File: config.mk
export PLATFORM = asap7
export DESIGN_NAME = sd_zbus_master
export DESIGN_NICKNAME = d
export VERILOG_FILES = /design/src/rtl/sd_zbus_pkg.sv /design/src/rtl/sd_zbus_master.sv
export SDC_FILE = /design/constraint.sdc
export NUM_CORES = 1
export LEC_CHECK = 0
export BUFFER_PORTS_ARGS = -buffer_cell BUFx2_ASAP7_75t_R
export CORE_UTILIZATION = 30
export CORNER = TC
export CTS_BUF_LIST = BUFx8_ASAP7_75t_R
export CTS_CLUSTER_SIZE = 20
export DETAILED_ROUTE_END_ITERATION = 8
export HOLD_SLACK_MARGIN = 8.0
export SLEW_MARGIN = 20
export SYNTH_ARGS = -nofsm -noshare
export SYNTH_HDL_FRONTEND = slang
export SYNTH_SLANG_ARGS = --single-unit
File: constraint.sdc
# times in ps, capacitances in fF
create_clock -name clk -period 400 [get_ports clk]
set_clock_uncertainty 10 [all_clocks]
set_input_delay 40 -clock clk [delete_from_list [all_inputs] [get_ports clk]]
set_output_delay 40 -clock clk [all_outputs]
set_load 0.5 [all_outputs]
File: src/rtl/sd_zbus_pkg.sv
// rtl/sd_zbus_pkg.sv - shared types and constants for the z-bus master
package sd_zbus_pkg;

    typedef enum logic [1:0] {
        ST_IDLE,
        ST_SETUP,
        ST_STROBE,
        ST_RESP
    } state_t;

    localparam logic REQ_RD = 1'b0;
    localparam logic REQ_WR = 1'b1;

endpackage

File: src/rtl/sd_zbus_master.sv
// rtl/sd_zbus_master.sv - single-outstanding request/response to z-bus strobe master with timeout
module sd_zbus_master
    import sd_zbus_pkg::*;
#(
    parameter int z_asz   = 16,
    parameter int timeout = 255
) (
    input  logic             clk,
    input  logic             reset,
    input  logic             c_srdy,
    output logic             c_drdy,
    input  logic             c_req_type,
    input  logic [z_asz-1:0] c_addr,
    input  logic [7:0]       c_data,
    output logic             p_srdy,
    input  logic             p_drdy,
    output logic [7:0]       p_data,
    output logic             p_err,
    output logic [z_asz-1:0] addr,
    output logic [7:0]       wr_data,
    output logic             cs_n,
    output logic             mreq_n,
    output logic             rd_n,
    output logic             wr_n,
    input  logic             ack,
    input  logic [7:0]       rd_data
);

    localparam int CNT_W = (timeout > 0) ? $clog2(timeout + 1) : 1;
    localparam logic [CNT_W-1:0] CNT_MAX = CNT_W'(timeout);

    state_t           state;
    logic [CNT_W-1:0] strobe_cnt;
    logic             req_type;

    always_ff @(posedge clk) begin
        if (reset) begin
            state      <= ST_IDLE;
            strobe_cnt <= '0;
            req_type   <= REQ_RD;
            c_drdy     <= 1'b0;
            p_srdy     <= 1'b0;
            p_err      <= 1'b0;
            p_data     <= 8'h00;
            addr       <= '0;
            wr_data    <= 8'h00;
            cs_n       <= 1'b1;
            mreq_n     <= 1'b1;
            rd_n       <= 1'b1;
            wr_n       <= 1'b1;
        end else begin
            case (state)
                ST_IDLE: begin
                    c_drdy <= 1'b1;
                    if (c_srdy && c_drdy) begin
                        addr     <= c_addr;
                        wr_data  <= c_data;
                        req_type <= c_req_type;
                        c_drdy   <= 1'b0;
                        cs_n     <= 1'b0;
                        mreq_n   <= 1'b0;
                        state    <= ST_SETUP;
                    end
                end
                ST_SETUP: begin
                    strobe_cnt <= '0;
                    rd_n       <= (req_type != REQ_RD);
                    wr_n       <= (req_type != REQ_WR);
                    state      <= ST_STROBE;
                end
                ST_STROBE: begin
                    // ack takes priority over an expiring counter on the same cycle
                    if (ack || (strobe_cnt == CNT_MAX)) begin
                        if (ack) begin
                            p_data <= (req_type == REQ_RD) ? rd_data : 8'h00;
                            p_err  <= 1'b0;
                        end else begin
                            p_data <= 8'hFF;
                            p_err  <= 1'b1;
                        end
                        cs_n   <= 1'b1;
                        mreq_n <= 1'b1;
                        rd_n   <= 1'b1;
                        wr_n   <= 1'b1;
                        p_srdy <= 1'b1;
                        state  <= ST_RESP;
                    end else begin
                        strobe_cnt <= strobe_cnt + 1'b1;
                    end
                end
                ST_RESP: begin
                    if (p_drdy) begin
                        p_srdy <= 1'b0;
                        c_drdy <= 1'b1;
                        state  <= ST_IDLE;
                    end
                end
                default: state <= ST_IDLE;
            endcase
        end
    end

endmodule

# After elaboration in Yosys (flattened, before gate mapping)
# Index checks and enable logic that the tools add are counted.
word_totals:
  regBits: 49
  input_bits: 38
  elab_cells: 56
classes:
  n_addsub: 1
  reduce_logical: 15
  n_bitwise: 1
  n_eq_ne: 8
  muxes: 19
ops:
  columns: ["cell", "count"]
  rows:
  - ["$mux W8", 3]
  - ["$pmux W8 S2", 1]
  - ["$pmux W1 S2", 5]
  - ["$reduce_and A2 Y1", 5]
  - ["$reduce_and A3 Y1", 3]
  - ["$add A8 B1 Y8 const B", 1]
  - ["$eq A8 B8 Y1 const B", 1]
  - ["$ne A2 B2 Y1 const B", 4]
  - ["$pmux W2 S4", 1]
  - ["$reduce_bool A2 Y1", 4]
  - ["$mux W1", 6]
  - ["$mux W2", 3]
  - ["$eq A2 B2 Y1 const B", 2]
  - ["$eq A2 B1 Y1 const B", 1]
  - ["$logic_not A2 Y1", 1]
  - ["$logic_and A1 B1 Y1", 1]
  - ["$logic_or A1 B1 Y1", 1]
  - ["$not A1 Y1", 1]

# Depth between registers and ports, before layout
# Gate-level depths: netlist of run 1.
logic_depth:
  ltp_word: 4
  depth_mapped: 6

# Least setup slack after synthesis of run 1
# OpenSTA, ideal clock, no wires.
synth_timing:
  path_kind: "register to register"
  from: "register strobe_cnt[0]"
  to: "register strobe_cnt[5]"
  path_buffers: 1
  t_arrival_ps: 217.0
  stages_incl_launch_ff: 6
  path_slack_ps: 152.7
  required_ps: 369.7
  path_cell_list: "DFFHQNx1 -> BUFx6f -> OR4x1 -> OAI21x1 -> OA21x2 -> AO221x2"
synth_via:
  elab_chain_cells: 4
synth_rtl:
  columns: ["item", "line", "source"]
  rows:
  - ["from (decl)", "sd_zbus_master.sv:33", "logic [CNT_W-1:0] strobe_cnt;"]
  - ["from (signal assigned)", "sd_zbus_master.sv:88", "strobe_cnt <= strobe_cnt + 1'b1;"]
  - ["branches (longest 4 deep; another with $add A8 B1 Y8)", null, null]
# Several ways; the timed one is not identified. The select of a mux whose other input is x is not followed.
# A chain may end at the register's enable or synchronous reset.

# Worst setup path in the final report of run 1
layout_timing:
  from: "register state[1]"
  to: "register addr[14]"
layout_via:
  elab_chain_cells: 2
layout_rtl:
  columns: ["item", "line", "source"]
  rows:
  - ["from (decl)", "sd_zbus_master.sv:32", "state_t state;"]
  - ["from (signal assigned)", "sd_zbus_master.sv:38", "state <= ST_IDLE;"]
  - ["from (signal assigned)", "sd_zbus_master.sv:62", "state <= ST_SETUP;"]
  - ["from (signal assigned)", "sd_zbus_master.sv:69", "state <= ST_STROBE;"]
  - ["$logic_not A2 Y1", "sd_zbus_master.sv:52", "case (state)"]
  - ["$reduce_and A2 Y1 (no source line)", null, null]
  - ["to (signal assigned)", "sd_zbus_master.sv:56", "addr <= c_addr;"]
  - ["to (decl)", "sd_zbus_master.sv:19", "output logic [z_asz-1:0] addr,"]
# No other way between the ends.

==> flow_results.xml, run 1 <==
<?xml version="1.0" encoding="UTF-8"?>
<metrics>
  <group name="placement">
    <metric name="placement.cell_area" unit="um2">39.1</metric>
    <metric name="dp_hpwl" unit="um">470</metric>
    <metric name="numPortBuffers" unit="">76</metric>
    <metric name="dp.cells" unit="">384</metric>
    <metric name="gpl.final_weighted_congestion" unit="">0.522</metric>
  </group>
  <group name="floorplan">
    <metric name="std_cell_rows" unit="">38</metric>
    <metric name="die_area" unit="um2">153</metric>
    <metric name="std_cell_core_area" unit="um2">106</metric>
    <metric name="io_pins" unit="">77</metric>
    <metric name="die_h" unit="um">12.4</metric>
    <metric name="initial_core_utilization" unit="">0.306</metric>
    <metric name="chipWidth" unit="um">12.4</metric>
  </group>
  <group name="routing">
    <metric name="vias" unit="">2354</metric>
    <metric name="drc" unit="">0</metric>
    <metric name="wl_m2" unit="um">277</metric>
    <metric name="number_of_iterations_in_the_first_detailed_routing_pass" unit="">4</metric>
    <metric name="final_wl" unit="um">645</metric>
    <metric name="route.detailed.vias_per_inst" unit="">5.89</metric>
    <metric name="m3_wirelength" unit="um">263</metric>
    <metric name="average_wire_length_per_cell_after_detail_routing" unit="um">1.61</metric>
    <metric name="route.m4.wl" unit="um">84</metric>
    <metric name="detail_route.iter0.violations" unit="">81</metric>
    <metric name="detail-route-antenna-nets" unit="">0</metric>
  </group>
  <group name="grt">
    <metric name="grt_first_pass_wirelength" unit="um">1010</metric>
    <metric name="grt_pass1_vias" unit="">2202</metric>
    <metric name="track_usage" unit="">0.0497</metric>
    <metric name="global_route.overflow_total" unit="">0</metric>
    <metric name="grt_start_max_net_pins" unit="">32</metric>
  </group>
  <group name="final_layout">
    <metric name="instances_no_fill" unit="">400</metric>
    <metric name="fillers" unit="">525</metric>
    <metric name="post-route-util" unit="">0.386</metric>
    <metric name="finalNetCount" unit="">361</metric>
    <metric name="multiInputGateArea" unit="um2">14.5</metric>
    <metric name="n_antenna_cell" unit="">0</metric>
    <metric name="area_delta_synth_final" unit="%">26.0</metric>
    <metric name="layout.cell_area.non_filler" unit="um2">40.8</metric>
    <metric name="final_layout_size_suffix_gt1_frac" unit="">0.435</metric>
    <metric name="sequential_cell_area" unit="um2">14.3</metric>
  </group>
  <group name="synth">
    <metric name="syn_nets" unit="">284</metric>
    <metric name="ys_async_sr_fraction" unit="">0</metric>
    <metric name="yosysTopAreaCellShare" unit="">0.441</metric>
    <metric name="synth_area" unit="um2">32.4</metric>
    <metric name="synth_flop_cell" unit="">DFFHQNx1_ASAP7_75t_R</metric>
    <metric name="synth_warnings" unit="">1</metric>
    <metric name="post_synth.cell_area_avg" unit="um2">0.132</metric>
    <metric name="ys_top_cells_by_count" unit="">DFFHQNx1_ASAP7_75t_R (49), INVx1_ASAP7_75t_R (48), NAND2x1_ASAP7_75t_R (38), OA211x2_ASAP7_75t_R (27), BUFx2_ASAP7_75t_R (15)</metric>
    <metric name="synth_cells" unit="">246</metric>
    <metric name="ys_top_cells_by_area" unit="">DFFHQNx1_ASAP7_75t_R (44%), NAND2x1_ASAP7_75t_R (10%), OA211x2_ASAP7_75t_R (9.7%)</metric>
    <metric name="ys_ff_latch" unit="">49</metric>
    <metric name="synth.lib_cells_used.distinct" unit="">31</metric>
    <metric name="synth_largest_area_cell" unit="">DFFHQNx1_ASAP7_75t_R</metric>
    <metric name="synth-seq-area-share" unit="">0.441</metric>
    <metric name="yosys.cell_count.top_type" unit="">DFFHQNx1_ASAP7_75t_R</metric>
  </group>
  <group name="setup_path">
    <metric name="critical_path.startpoint_type" unit="">register</metric>
    <metric name="slowest_stage" unit="">DFFHQNx1_ASAP7_75t_R</metric>
    <metric name="cp_data_arrival_time" unit="ps">318</metric>
    <metric name="nature_of_the_critical_path_endpoint" unit="">register</metric>
    <metric name="critPathMostFrequentCell" unit="">NAND2x1_ASAP7_75t_R</metric>
    <metric name="cp_max_fo" unit="">29</metric>
    <metric name="critPathRequiredTime" unit="ps">428</metric>
    <metric name="crit_path_cell_trace" unit="">NAND2x1, OR3x1, BUFx6f, NAND2x1, OA211x2</metric>
    <metric name="critPathKind" unit="">reg2reg</metric>
    <metric name="max_stage_delay" unit="ps">87</metric>
  </group>
  <group name="power_and_ir_drop">
    <metric name="share_clk_of_total_power" unit="">0.297</metric>
    <metric name="pwr-share-seq" unit="">0.518</metric>
    <metric name="internal_power" unit="W">0.000240</metric>
    <metric name="leakage" unit="nW">34.8</metric>
    <metric name="share_comb_of_total_power" unit="">0.185</metric>
    <metric name="maximum_resistive_drop_on_vdd" unit="mV">2.78</metric>
    <metric name="power.density_cell_area" unit="mW/mm2">8050</metric>
    <metric name="total_switching_power" unit="W">0.0000882</metric>
    <metric name="netSwitchingFraction" unit="">0.268</metric>
  </group>
  <group name="timing">
    <metric name="final_hold_viol_count" unit="">0</metric>
    <metric name="final-max-slew-violation-count" unit="">0</metric>
    <metric name="finalWorstPathRequiredPeriod" unit="ps">290</metric>
    <metric name="setup_viol_count_final" unit="">0</metric>
    <metric name="fin_tns_setup" unit="ps">0</metric>
    <metric name="timing.max_slew.rel_slack" unit="">0.612</metric>
    <metric name="rsz_0062_raised_after_global_routing" unit="">false</metric>
    <metric name="tightest_slew" unit="ps">124</metric>
    <metric name="fmax" unit="MHz">3450</metric>
    <metric name="final.period_utilization" unit="">0.725</metric>
  </group>
  <group name="clock_network">
    <metric name="numClockSinks" unit="">49</metric>
    <metric name="worstSkewPairLatency" unit="ps">49</metric>
    <metric name="cts.reportedPaths.clkPinSlew" unit="ps">19</metric>
    <metric name="cts-root-buf" unit="">BUFx8_ASAP7_75t_R</metric>
    <metric name="tritoncts" unit="">built</metric>
    <metric name="tritoncts.num_buffers" unit="">5</metric>
    <metric name="cts_htree_levels" unit="">2</metric>
    <metric name="cts_max_path_buffers" unit="">2</metric>
    <metric name="post_cts.repair.setup_buffers" unit="">0</metric>
    <metric name="cts-resized-gates" unit="">0</metric>
  </group>
  <group name="run_status">
    <metric name="status" unit="">finished, final reports clean</metric>
  </group>
  <group name="flow_run">
    <metric name="maximum_capacitance_violations" unit="">0</metric>
  </group>
  <group name="worst_hold_path">
    <metric name="hold_class" unit="">in2reg</metric>
  </group>
</metrics>
==> final cells by class <==
class / count / area share
clock inverter: 3 / 0.00643
timing repair buffer: 88 / 0.160
tap: 76 / 0.0543
inverter: 48 / 0.0515
sequential: 49 / 0.350
clock buffer: 5 / 0.0214
multi-input combinational: 131 / 0.356
==> cells in the final DEF (no fill, tap or decap), types with 2 or more instances in the layout <==
master,n
AOI21x1_ASAP7_75t_R,6
AOI211x1_ASAP7_75t_R,2
DFFHQNx1_ASAP7_75t_R,49
OR3x1_ASAP7_75t_R,8
OR4x2_ASAP7_75t_R,2
AND4x1_ASAP7_75t_R,3
BUFx2_ASAP7_75t_R,84
NOR2x1_ASAP7_75t_R,3
OA21x2_ASAP7_75t_R,3
AND2x2_ASAP7_75t_R,4
AO221x1_ASAP7_75t_R,2
BUFx8_ASAP7_75t_R,5
AO21x1_ASAP7_75t_R,5
AOI221x1_ASAP7_75t_R,8
OR4x1_ASAP7_75t_R,2
NAND2x1_ASAP7_75t_R,38
INVx1_ASAP7_75t_R,48
OAI21x1_ASAP7_75t_R,3
OR2x2_ASAP7_75t_R,2
AND3x1_ASAP7_75t_R,4
BUFx3_ASAP7_75t_R,3
OA211x2_ASAP7_75t_R,27
==> timing repair <==
item,4_1_cts,5_1_grt
setup endpoints to repair,0,0
hold buffers,8,0
endpoints found under the hold margin,8,0
==> power by group through the flow <==
stage,combinational (W),clock [W],sequential [W]
4_1_cts,0.0000611,0.0000991,0.000170
2_1_floorplan,0.0000432,0,0.000173
3_5_place_dp,0.0000596,0,0.000176
6_report,0.0000606,0.0000977,0.000170
3_3_place_gp,0.0000592,0,0.000176
5_1_grt,0.0000644,0.000104,0.000171
==> layer usage <==
metal / share of wire / vias to the layer above / GRT usage
M1: - / 974 / -
M2: 0.43 / 1202 / 0.121
M3: 0.41 / 150 / 0.0848
M4: 0.13 / 28 / 0.0297
M5: 0.031 / 0 / 0.0112
M6: 0 / 0 / 0
M7: 0 / - / 0
==> path summary, 6_finish.rpt <==
path	to	cells after the start	slack (ps)	from
setup / recovery	addr[14]	5	110	state[1]
hold / removal	wr_data[1]	2	11	c_data[1]
setup reg to reg	addr[14]	5	110	state[1]
hold reg to reg	strobe_cnt[7]	1	43	strobe_cnt[7]
==> state kept, by name, indices dropped and copies added (netlist names), 2 cells and up <==
name,cells
strobe_cnt,8
wr_data,8
addr,16
state,2
p_data,8
==> worst max-delay path: cells and delay by family (launching register included) <==
kind                   cells  cell delay, ps
buffers and inverters      1              48
and+or+nand+nor            3              99
AOI/OAI and AO/OA          1              28
DFF                        1              87
==> per-stage QoR <==
stage                     power (W)  worst slack [ps]  hold slack, ps
after global placement     0.000235               115            42.1
after floorplan            0.000216               153            40.4
after global routing       0.000339              98.7            9.38
final                      0.000329               110            11.3
after CTS                  0.000331               112            11.1
after detailed placement   0.000235               110            42.1
==> cell families (layout without fill, tap and decap cells) <==
| group | after synthesis | in the layout | share of synthesized area |
|---|---|---|---|
| AO/OA/AOI/OAI | 61 | 61 | 0.250 |
| buffers and inverters | 66 | 144 | 0.110 |
| flip-flops | 49 | 49 | 0.441 |
| AND/OR/NAND/NOR | 70 | 70 | 0.198 |
Power figures use the tool's default switching activity.
==> run 2: changes to the inputs <==
==> constraint.sdc (replaced) <==
# times in ps, capacitances in fF
create_clock -name clk -period 240 [get_ports clk]
set_clock_uncertainty 10 [all_clocks]
set_input_delay 24 -clock clk [delete_from_list [all_inputs] [get_ports clk]]
set_output_delay 24 -clock clk [all_outputs]
set_load 0.5 [all_outputs]
==> run 2 against run 1 <==
Via count increased by 8.5%; critical path depth decreased by 1; worst setup slack got worse by 110 ps; first-iteration DRC count is 49% lower; fmax rose by 23%; clock power is 73% higher; global-route usage rose by 0.45 points; critical endpoint is now strobe_cnt[5]; cell area increased by 10%; non-clock buffer count increased by 52; clock-buffer cell count up 1; critical path type unchanged; register-to-register slack got worse by 110 ps; highest routed layer unchanged; sequential share of layout area is 3.3 points lower.
==> flow_results.xml, run 2 (synthesized netlist as in run 1, its figures left out) <==
<?xml version="1.0" encoding="UTF-8"?>
<metrics>
  <group name="routing">
    <metric name="number_of_iterations_in_the_first_detailed_routing_pass" unit="">3</metric>
    <metric name="detail_route.iter0.violations" unit="">41</metric>
    <metric name="route.detailed.vias_per_inst" unit="">5.65</metric>
    <metric name="wl_m2" unit="um">279</metric>
    <metric name="vias" unit="">2554</metric>
    <metric name="average_wire_length_per_cell_after_detail_routing" unit="um">1.51</metric>
    <metric name="route.m4.wl" unit="um">88</metric>
    <metric name="drc" unit="">0</metric>
    <metric name="m3_wirelength" unit="um">296</metric>
    <metric name="detail-route-antenna-nets" unit="">0</metric>
    <metric name="final_wl" unit="um">684</metric>
  </group>
  <group name="floorplan">
    <metric name="chipWidth" unit="um">12.4</metric>
    <metric name="initial_core_utilization" unit="">0.306</metric>
    <metric name="die_area" unit="um2">153</metric>
    <metric name="io_pins" unit="">77</metric>
    <metric name="die_h" unit="um">12.4</metric>
    <metric name="std_cell_rows" unit="">38</metric>
    <metric name="std_cell_core_area" unit="um2">106</metric>
  </group>
  <group name="timing">
    <metric name="finalWorstPathRequiredPeriod" unit="ps">237</metric>
    <metric name="rsz_0062_raised_after_global_routing" unit="">true</metric>
    <metric name="final.period_utilization" unit="">0.985</metric>
    <metric name="final_hold_viol_count" unit="">0</metric>
    <metric name="final-max-slew-violation-count" unit="">0</metric>
    <metric name="setup_viol_count_final" unit="">0</metric>
    <metric name="tightest_slew" unit="ps">65.1</metric>
    <metric name="fmax" unit="MHz">4230</metric>
    <metric name="timing.max_slew.rel_slack" unit="">0.797</metric>
  </group>
  <group name="run_status">
    <metric name="status" unit="">finished, final reports clean</metric>
  </group>
  <group name="worst_hold_path">
    <metric name="timing.hold.worst_endpoint" unit="">p_data[0]</metric>
    <metric name="hold_class" unit="">in2reg</metric>
    <metric name="hold_start" unit="">rd_data[0]</metric>
    <metric name="holdPathStages" unit="">4</metric>
  </group>
  <group name="final_layout">
    <metric name="layout.cells.most_common" unit="">BUFx2_ASAP7_75t_R</metric>
    <metric name="final_layout_size_suffix_gt1_frac" unit="">0.513</metric>
    <metric name="fillers" unit="">475</metric>
    <metric name="sequential_cell_area" unit="um2">14.3</metric>
    <metric name="largest_register_ffs" unit="">16</metric>
    <metric name="layout_common_cells" unit="">BUFx2_ASAP7_75t_R (117), DFFHQNx1_ASAP7_75t_R (49), INVx1_ASAP7_75t_R (48), NAND2x1_ASAP7_75t_R (38), OA211x2_ASAP7_75t_R (27)</metric>
    <metric name="post-route-util" unit="">0.425</metric>
    <metric name="finalNetCount" unit="">413</metric>
    <metric name="largest_reg_by_ff_count" unit="">addr</metric>
    <metric name="instances_no_fill" unit="">452</metric>
    <metric name="layout.cell_area.non_filler" unit="um2">45.0</metric>
    <metric name="area_delta_synth_final" unit="%">38.9</metric>
    <metric name="multiInputGateArea" unit="um2">14.5</metric>
    <metric name="n_antenna_cell" unit="">0</metric>
  </group>
  <group name="clock_network">
    <metric name="cts_htree_levels" unit="">2</metric>
    <metric name="tritoncts.num_buffers" unit="">5</metric>
    <metric name="cts-root-buf" unit="">BUFx8_ASAP7_75t_R</metric>
    <metric name="cts.reportedPaths.clkPinSlew" unit="ps">18</metric>
    <metric name="tritoncts" unit="">built</metric>
    <metric name="worstSkewPairLatency" unit="ps">49</metric>
    <metric name="cts_max_path_buffers" unit="">2</metric>
    <metric name="numClockSinks" unit="">49</metric>
  </group>
  <group name="setup_path">
    <metric name="r2r-end" unit="">strobe_cnt[5]</metric>
    <metric name="cp_data_arrival_time" unit="ps">263</metric>
    <metric name="path_buf_inv" unit="">0</metric>
    <metric name="critical_path.startpoint_type" unit="">register</metric>
    <metric name="slowest_stage" unit="">DFFHQNx1_ASAP7_75t_R</metric>
    <metric name="reg2reg_from" unit="">strobe_cnt[0]</metric>
    <metric name="timing.reg2reg.setup_slack" unit="ps">3</metric>
    <metric name="crit_path_cell_trace" unit="">OR4x1, OAI21x1, OA21x2, AO221x2</metric>
    <metric name="timing.critical_path.max_delay_family" unit="">compound AO/OA/AOI/OAI gates</metric>
    <metric name="max_stage_delay" unit="ps">63</metric>
    <metric name="nature_of_the_critical_path_endpoint" unit="">register</metric>
    <metric name="critPathKind" unit="">reg2reg</metric>
    <metric name="timing.critical_path.depth" unit="">4</metric>
    <metric name="worst_r2r_path_depth" unit="">4</metric>
    <metric name="critPathRequiredTime" unit="ps">267</metric>
    <metric name="cp_max_fo" unit="">6</metric>
  </group>
  <group name="grt">
    <metric name="track_usage" unit="">0.0543</metric>
    <metric name="grt_start_max_net_pins" unit="">30</metric>
    <metric name="highest_utilization_routing_layer_at_the_global_route_stage" unit="">M2</metric>
    <metric name="grtUsagem4" unit="">0.0318</metric>
    <metric name="grt_pass1_vias" unit="">2504</metric>
    <metric name="globalRoutem2Util" unit="">0.126</metric>
    <metric name="grtUsagem3" unit="">0.0991</metric>
    <metric name="grt_first_pass_wirelength" unit="um">1110</metric>
    <metric name="global_route.overflow_total" unit="">0</metric>
  </group>
  <group name="placement">
    <metric name="dp_hpwl" unit="um">488</metric>
    <metric name="numPortBuffers" unit="">76</metric>
    <metric name="gpl.final_weighted_congestion" unit="">0.548</metric>
    <metric name="placement.cell_area" unit="um2">40.6</metric>
    <metric name="dp.cells" unit="">401</metric>
  </group>
  <group name="power_and_ir_drop">
    <metric name="leakage" unit="nW">40.7</metric>
    <metric name="maximum_resistive_drop_on_vdd" unit="mV">4.31</metric>
    <metric name="power.density_cell_area" unit="mW/mm2">12700</metric>
  </group>
  <group name="flow_run">
    <metric name="maximum_capacitance_violations" unit="">0</metric>
  </group>
</metrics>
-- run 2: cell types whose count changed in the layout (fill, tap and decap cells not counted), sizes merged --
cell,before,now
BUF,93,146
INV,51,50
-- run 2: metrics by stage --
stage	setup TNS (ps)	total power (W)	setup slack (ps)	hold WS [ps]
floorplan	-3.82	0.000360	-3.82	25.2
detailed placement	-9.69	0.000398	-6.72	44.3
global route	-2.95	0.000589	-2.95	8.12
CTS	0	0.000575	2.01	8.01
finish	0	0.000570	3.49	7.64
global placement	-2.59	0.000398	-2.59	43.3
-- run 2: how the worst max path moves through the flow --
stage                                to  slack [ps]     startpoint
after floorplan           strobe_cnt[5]          -4  strobe_cnt[0]
after global placement    strobe_cnt[5]          -3  strobe_cnt[0]
after detailed placement  strobe_cnt[5]          -7  strobe_cnt[0]
after CTS                 strobe_cnt[5]           2  strobe_cnt[0]
after global routing      strobe_cnt[5]          -3  strobe_cnt[0]
final                     strobe_cnt[5]           3  strobe_cnt[0]
-- run 2: layer usage --
metal  vias up  part of all wire
M2        1299              0.41
M7           -                 0
M1        1078                 -
M6           0                 0
M5           0             0.029
M3         145              0.43
M4          32              0.13
-- run 2: worst reg2reg max path, delay by kind of cell, from the launching register on --
| kind | cells | stage delay, ps |
|---|---|---|
| AO/OA/AOI/OAI | 3 | 105 |
| flip-flops | 1 | 63 |
| AND/OR/NAND/NOR | 1 | 48 |
-- run 2: layout make-up --
type / instances / share of cell area
Clock buffer: 6 / 0.0233
Sequential cell: 49 / 0.318
Tap cell: 76 / 0.0493
Inverter: 48 / 0.0467
Multi-Input combinational cell: 131 / 0.323
Timing Repair Buffer: 140 / 0.237
Clock inverter: 2 / 0.00356
-- run 2: timing repair --
item                                    CTS  global route
resized for setup                         0             0
pin swaps                                 0             1
endpoints found under the setup margin    1             1
hold endpoints to repair                 37             0
setup buffers                             1             1
hold buffers                             41             0
-- run 2: where the power goes --
group	switching, W	internal, W
logic	0.0000538	0.0000666
clock network	0.0000806	0.0000888
registers	0.0000116	0.000269
